--- config.mk ---
export PLATFORM = ihp-sg13g2
export DESIGN_NAME = cpu_test_sequencer
export DESIGN_NICKNAME = d
export VERILOG_FILES = /design/src/rtl/cpu_test_pkg.sv /design/src/rtl/seq_buf.sv /design/src/rtl/cpu_test_sequencer.sv
export SDC_FILE = /design/constraint.sdc
export NUM_CORES = 2
export LEC_CHECK = 0
export BUFFER_PORTS_ARGS = -buffer_cell sg13g2_buf_2
export CORE_MARGIN = 20
export CORE_UTILIZATION = 56
export CTS_CLUSTER_DIAMETER = 60
export CTS_CLUSTER_SIZE = 7
export DETAILED_ROUTE_END_ITERATION = 12
export GPL_ROUTABILITY_DRIVEN = 0
export PLACE_DENSITY = 0.81
export SLEW_MARGIN = 10
export SYNTH_ARGS = -nofsm -noshare
export SYNTH_HDL_FRONTEND = slang
export SYNTH_SLANG_ARGS = --single-unit
--- constraint.sdc ---
create_clock -name clk_i -period 2.09 [get_ports clk_i]
set_clock_uncertainty 0.2 [all_clocks]
set_input_delay 0.5225 -clock clk_i [delete_from_list [all_inputs] [get_ports clk_i]]
set_output_delay 0.5225 -clock clk_i [all_outputs]
set_load 0.05 [all_outputs]
--- src/rtl/cpu_test_pkg.sv ---
`default_nettype none
// +--------------------------------------------------------------------+
// | cpu_test_pkg: shared state encoding, token defaults, width helper  |
// | Rev 1.0                                                            |
// +--------------------------------------------------------------------+
package cpu_test_pkg;

  typedef enum logic [2:0] {
    ST_IDLE = 3'd0,
    ST_LOAD = 3'd1,
    ST_RUN  = 3'd2,
    ST_READ = 3'd3,
    ST_DONE = 3'd4
  } state_e;

  localparam logic [7:0] c_start_tok = 8'hFE;
  localparam logic [7:0] c_end_tok   = 8'hFF;

  // Ceiling log2, never below 1 so a degenerate depth still yields a legal vector.
  function automatic int clog2_w(input int n);
    int w;
    w = 1;
    while ((1 << w) < n) w++;
    return w;
  endfunction

endpackage
`default_nettype wire

--- src/rtl/seq_buf.sv ---
`default_nettype none
// +--------------------------------------------------------------------+
// | seq_buf: flop array, synchronous write, asynchronous read          |
// | Rev 1.0                                                            |
// +--------------------------------------------------------------------+
module seq_buf
  import cpu_test_pkg::*;
#(
  parameter int DEPTH = 16,
  parameter int W     = 8
) (
  input  logic                        clk_i,
  input  logic                        we_i,
  input  logic [clog2_w(DEPTH)-1:0]   waddr_i,
  input  logic [W-1:0]                wdata_i,
  input  logic [clog2_w(DEPTH)-1:0]   raddr_i,
  output logic [W-1:0]                rdata_o
);

  // No reset: contents must survive a sequencer reset.
  logic [W-1:0] r_mem [DEPTH];

  always_ff @(posedge clk_i) begin
    if (we_i) r_mem[waddr_i] <= wdata_i;
  end

  assign rdata_o = r_mem[raddr_i];

endmodule
`default_nettype wire

--- src/rtl/cpu_test_sequencer.sv ---
`default_nettype none
// +--------------------------------------------------------------------+
// | cpu_test_sequencer: streams a program into the CPU, waits, then    |
// | reads every vector lane back and checks it against a golden image  |
// | Rev 1.0                                                            |
// +--------------------------------------------------------------------+
module cpu_test_sequencer
  import cpu_test_pkg::*;
#(
  parameter int                DATA_W     = 8,
  parameter int                LANES      = 4,
  parameter int                ADDR_W     = 5,
  parameter int                NUM_WORDS  = 16,
  parameter int                PROG_DEPTH = 256,
  parameter int                START_ADDR = 8,
  parameter logic [DATA_W-1:0] START_TOK  = DATA_W'(c_start_tok),
  parameter logic [DATA_W-1:0] END_TOK    = DATA_W'(c_end_tok)
) (
  input  logic                                   clk_i,
  input  logic                                   rst_n,
  input  logic                                   start_i,
  input  logic [clog2_w(PROG_DEPTH):0]           prog_len_i,
  input  logic [15:0]                            run_cycles_i,
  input  logic                                   prog_we_i,
  input  logic [clog2_w(PROG_DEPTH)-1:0]         prog_addr_i,
  input  logic [DATA_W-1:0]                      prog_data_i,
  input  logic                                   gold_we_i,
  input  logic [clog2_w(NUM_WORDS*LANES)-1:0]    gold_addr_i,
  input  logic [DATA_W-1:0]                      gold_data_i,
  output logic [DATA_W-1:0]                      instr_o,
  output logic                                   data_or_reg_o,
  output logic [ADDR_W-1:0]                      address_o,
  output logic [clog2_w(LANES)-1:0]              vout_addr_o,
  input  logic [DATA_W-1:0]                      value_i,
  output logic                                   busy_o,
  output logic                                   done_o,
  output logic                                   pass_o,
  output logic [clog2_w(NUM_WORDS*LANES+1)-1:0]  err_cnt_o,
  output logic [clog2_w(NUM_WORDS*LANES)-1:0]    first_err_idx_o,
  output logic [DATA_W-1:0]                      first_err_val_o
);

  localparam int c_pa = clog2_w(PROG_DEPTH);
  localparam int c_g  = NUM_WORDS * LANES;
  localparam int c_ga = clog2_w(c_g);
  localparam int c_ew = clog2_w(c_g + 1);
  localparam int c_lw = clog2_w(LANES);

  localparam logic [ADDR_W-1:0] c_addr0   = ADDR_W'(START_ADDR);
  localparam logic [c_lw-1:0]   c_lane0   = c_lw'(LANES - 1);
  localparam logic [c_ga-1:0]   c_last    = c_ga'(c_g - 1);
  localparam logic [c_ew-1:0]   c_err_max = '1;

  state_e           r_state;
  logic [c_pa:0]    r_len;
  logic [c_pa+1:0]  r_j;
  logic [15:0]      r_run;
  logic [15:0]      r_cnt;
  logic [c_ga-1:0]  r_idx;

  logic              w_idle;
  logic [c_pa+1:0]   w_len_x;
  logic [DATA_W-1:0] w_prog_rd;
  logic [DATA_W-1:0] w_gold_rd;
  logic              w_mismatch;
  logic [c_ew-1:0]   w_err_next;

  assign w_idle        = (r_state == ST_IDLE) || (r_state == ST_DONE);
  assign w_len_x       = {1'b0, r_len};
  assign data_or_reg_o = 1'b1;

  seq_buf #(
    .DEPTH (PROG_DEPTH),
    .W     (DATA_W)
  ) u_prog_buf (
    .clk_i   (clk_i),
    .we_i    (prog_we_i && w_idle),
    .waddr_i (prog_addr_i),
    .wdata_i (prog_data_i),
    .raddr_i (r_j[c_pa-1:0]),
    .rdata_o (w_prog_rd)
  );

  seq_buf #(
    .DEPTH (c_g),
    .W     (DATA_W)
  ) u_gold_buf (
    .clk_i   (clk_i),
    .we_i    (gold_we_i && w_idle),
    .waddr_i (gold_addr_i),
    .wdata_i (gold_data_i),
    .raddr_i (r_idx),
    .rdata_o (w_gold_rd)
  );

  assign w_mismatch = (value_i != w_gold_rd);

  always_comb begin
    w_err_next = err_cnt_o;
    if (w_mismatch && (err_cnt_o != c_err_max)) w_err_next = err_cnt_o + c_ew'(1);
  end

  always_ff @(posedge clk_i or negedge rst_n) begin
    if (!rst_n) begin
      r_state         <= ST_IDLE;
      r_len           <= '0;
      r_j             <= '0;
      r_run           <= '0;
      r_cnt           <= '0;
      r_idx           <= '0;
      instr_o         <= '0;
      address_o       <= c_addr0;
      vout_addr_o     <= c_lane0;
      busy_o          <= 1'b0;
      done_o          <= 1'b0;
      pass_o          <= 1'b0;
      err_cnt_o       <= '0;
      first_err_idx_o <= '0;
      first_err_val_o <= '0;
    end else begin
      case (r_state)
        ST_IDLE, ST_DONE: begin
          if (start_i) begin
            r_state         <= ST_LOAD;
            r_len           <= prog_len_i;
            r_run           <= run_cycles_i;
            r_j             <= '0;
            r_cnt           <= '0;
            r_idx           <= '0;
            instr_o         <= START_TOK;
            address_o       <= c_addr0;
            vout_addr_o     <= c_lane0;
            busy_o          <= 1'b1;
            done_o          <= 1'b0;
            pass_o          <= 1'b0;
            err_cnt_o       <= '0;
            first_err_idx_o <= '0;
            first_err_val_o <= '0;
          end
        end

        // r_j is the index of the byte currently on instr_o, tokens included.
        ST_LOAD: begin
          r_j <= r_j + (c_pa+2)'(1);
          if (r_j < w_len_x) begin
            instr_o <= w_prog_rd;
          end else if (r_j == w_len_x) begin
            instr_o <= END_TOK;
          end else begin
            instr_o <= '0;
            r_state <= (r_run == 16'd0) ? ST_READ : ST_RUN;
          end
        end

        ST_RUN: begin
          r_cnt <= r_cnt + 16'd1;
          if (r_cnt == r_run - 16'd1) r_state <= ST_READ;
        end

        ST_READ: begin
          err_cnt_o <= w_err_next;
          if (w_mismatch && (err_cnt_o == '0)) begin
            first_err_idx_o <= r_idx;
            first_err_val_o <= value_i;
          end
          if (r_idx == c_last) begin
            r_state <= ST_DONE;
            busy_o  <= 1'b0;
            done_o  <= 1'b1;
            pass_o  <= (w_err_next == '0);
          end else begin
            r_idx <= r_idx + c_ga'(1);
            // Lanes count down; the word address steps when the lane wraps.
            if (vout_addr_o == '0) begin
              vout_addr_o <= c_lane0;
              address_o   <= address_o + ADDR_W'(1);
            end else begin
              vout_addr_o <= vout_addr_o - c_lw'(1);
            end
          end
        end

        default: r_state <= ST_IDLE;
      endcase
    end
  end

endmodule
`default_nettype wire

==> flow_summary.toml <==
[global_route]
grt_first_pass_wirelength_mm = 721
antenna_found_initial = 6
grt_max_degree = 17
first_global_vias = 84477
overflow = 0
grt_use_total = 0.134

[setup_path]
cp_cell_sequence = "buf_2 -> buf_8 -> buf_16 -> mux4_1 -> mux4_1 -> a22oi_1 -> nand2_1 -> or2_1 -> a221oi_1 -> buf_2 -> a21o_2 -> buf_8 -> mux2_1"
cp-start-kind = "flip-flop"
path_depth = 13
worst_setup_path_end_kind = "flip-flop"
worst_r2r_path_depth = 13
crit_family = "multiplexers"
crit_buf_inv = 5
slowest_stage = "a221oi_1"
critPathKind = "reg2reg"
max_stage_delay_ns = 0.34
critical_path_required_ns = 2.25
arrival_ns = 2.78
crit_fanout = 8

[cts]
htree_levels = 6
root_buffer = "buf_16"
path_clk_slew_ns = 0.02
clock-sinks = 2659
numCtsBuffers = 475
clk_latency_ns = 0.49
cts_tree = "built"
clockBufferDepth = 4

[placed_design]
pre_cts_ws_ns = -0.717
io_buffers = 106
hpwl_mm = 358

[run_status]
violations = "max-fanout violations, negative setup slack"
outcome = "finished, violations left"

[min_path]
hold_path.class = "reg2reg"
min_path_cells = 2

[synth]
syn_avg_cell_area_um2 = 27.1
synth_comb_area_leader = "multiplexers"
synth_compound_area_frac = 0.0125
yosys_warnings = 1
synth-seq-area-share = 0.569
syn_area_um2 = 229000
ys_types = 40
ys_ff_latch = 2659
synth_xor_area_frac = 0.00241
netlist_instances = 8453
synth_mux_area_frac = 0.338
synth-simple-area-share = 0.0317

[floorplan]
pin_count = 108
die_h_um = 679
die_x_um = 679
tap_cells = 0
row_count = 168
start_util = 0.564
dieArea_um2 = 461000
core-area_um2 = 406000

[drt]
drcViolationCount = 0
drtAntennaViolNets = 0
dr_wl_metal3_mm = 213
dr_total_vias = 80895
top_layer = "Metal5"
wirelength_mm = 500
wl_metal2_mm = 264
metal4_length_mm = 22.5
vias_per_cell = 6.50
initialDrtViolationCount = 5382
wl_per_cell_um = 40.2
drt_first_pass_iters = 5

[finish]
multi_input_area_um2 = 88500
layout_common_cells = "mux2_1 (2776), dfrbpq_1 (2653), tiehi (2561)"
n_fill_cell = 14917
layout-drive-gt1-share = 0.142
mostFrequentLayoutCell = "mux2_1"
area_growth_pct = 25.6
fin_util = 0.708
final_nets = 12434
seq_area_um2 = 130000
n_antenna_cell = 0

[sta]
finalCritPeriodShare = 1.25
final-hold-violation-count = 0
final.min_clock_period_ns = 2.62
rsz0062_at_grt = "true"
worst_slew_pin_slew_ns = 0.407
relSlewSlack = 0.838
maxClockFrequency_mhz = 382
setup_viol = 32
timing.final.ws_setup_ns = -0.530
report.final.slew_viol_count = 0
drv_fanout = 1

[pwr]
irDropWorstVdd_mv = 11.0
fin_total_pwr_mw = 123
p_per_area_nw_per_um2 = 428
p_leak_nw = 10000

[run]
drv_cap = 0
## sequential cells by signal, summed over array words and instances, names as in the netlist, 8 cells and up
signal            cells
r_j                  10
r_cnt                16
r_len                 9
u_prog_buf.r_mem   2048
u_gold_buf.r_mem    512
instr_o               8
r_run                16
first_err_val_o       8
## path summary, 6_finish.rpt
check / startpoint / endpoint / slack (ns)
worst min-delay path: done_o$_DFFE_PN0P_ / done_o$_DFFE_PN0P_ / 0.11
worst max register to register: r_idx[1]$_DFFE_PN0P_ / first_err_val_o[7]$_DFFE_PN0P_ / -0.53
max in group asynchronous: rst_n / r_len[3]$_DFFE_PN0P_ / 1.05
worst max-delay path: r_idx[1]$_DFFE_PN0P_ / first_err_val_o[7]$_DFFE_PN0P_ / -0.53
worst min register to register: done_o$_DFFE_PN0P_ / done_o$_DFFE_PN0P_ / 0.11
min in group asynchronous: rst_n / busy_o$_DFFE_PN0P_ / 0.23
## cell type report
type	instances	share of cell area
clock buffer	515	0.0807
clock inverter	46	0.000991
inverter	40	0.000808
multi-input combinational	4699	0.308
sequential	2659	0.453
tie	2561	0.0647
timing repair buffer	1930	0.0913
## logic make-up after synthesis
family	after synthesis
simple gates	878
buf+inv	1094
mux	3491
compound gates	292
xor+xnor	38
other cells	1
flops	2659
## routing by layer
metal   global-route usage  up-vias
Metal3               0.210     2494
Metal1                   -    38975
Metal2               0.331    39369
Metal5            0.000174        -
Metal4             0.00724       57
## worst reg2reg max path, delay by kind of cell, from the launching register on
kind | cells | stage delay, ns
DFF | 1 | 0.25
AOI/OAI and AO/OA | 3 | 0.61
and+or+nand+nor | 2 | 0.21
buffers and inverters | 5 | 0.59
muxes | 3 | 0.64
## report_power, final
group	switching [mW]	internal [mW]
sequential	0.00244	68.8
clock	16.8	35.6
combinational	1.41	0.328
total	18.2	105
## timing repair
item                       CTS  global route
setup buffers               65            55
hold endpoints to repair    43             0
pin swaps                   55            67
hold buffers                36             0
resized for setup          261           202
setup endpoints to repair   45           605
## cell usage after synthesis (all sizes together)
cell type / number / area share
a21o: 15 / 0.00084
a21oi: 94 / 0.0037
a221oi: 19 / 0.0012
a22oi: 33 / 0.0016
and2: 50 / 0.0020
and3: 8 / 0.00044
and4: 7 / 0.00044
buf: 1054 / 0.045
dfrbpq: 2659 / 0.57
inv: 40 / 0.00098
mux2: 2785 / 0.22
mux4: 706 / 0.12
nand2: 199 / 0.0064
nand2b: 73 / 0.0029
nand3: 45 / 0.0018
nand3b: 5 / 0.00028
nand4: 21 / 0.0010
nor2: 361 / 0.011
nor2b: 48 / 0.0019
nor3: 18 / 0.00075
nor4: 13 / 0.00095
o21ai: 131 / 0.0052
or2: 19 / 0.00075
or3: 5 / 0.00028
or4: 6 / 0.00038
tiehi: 1 / 0.000032
xnor2: 29 / 0.0018
xor2: 9 / 0.00057
## through the flow
stage               std cells  hold slack [ns]  area, µm²  TNS (ns)
floorplan               11013           0.0946     247000    -0.663
CTS                     12407          0.00311     286000     -9.62
finish                  12450            0.106     287000    -11.39
global route            12450          0.00842     287000    -13.64
global placement        11743           0.0752     259000    -20.32
detailed placement      11749           0.0774     259000    -28.81
Power figures use the tool's default switching activity.
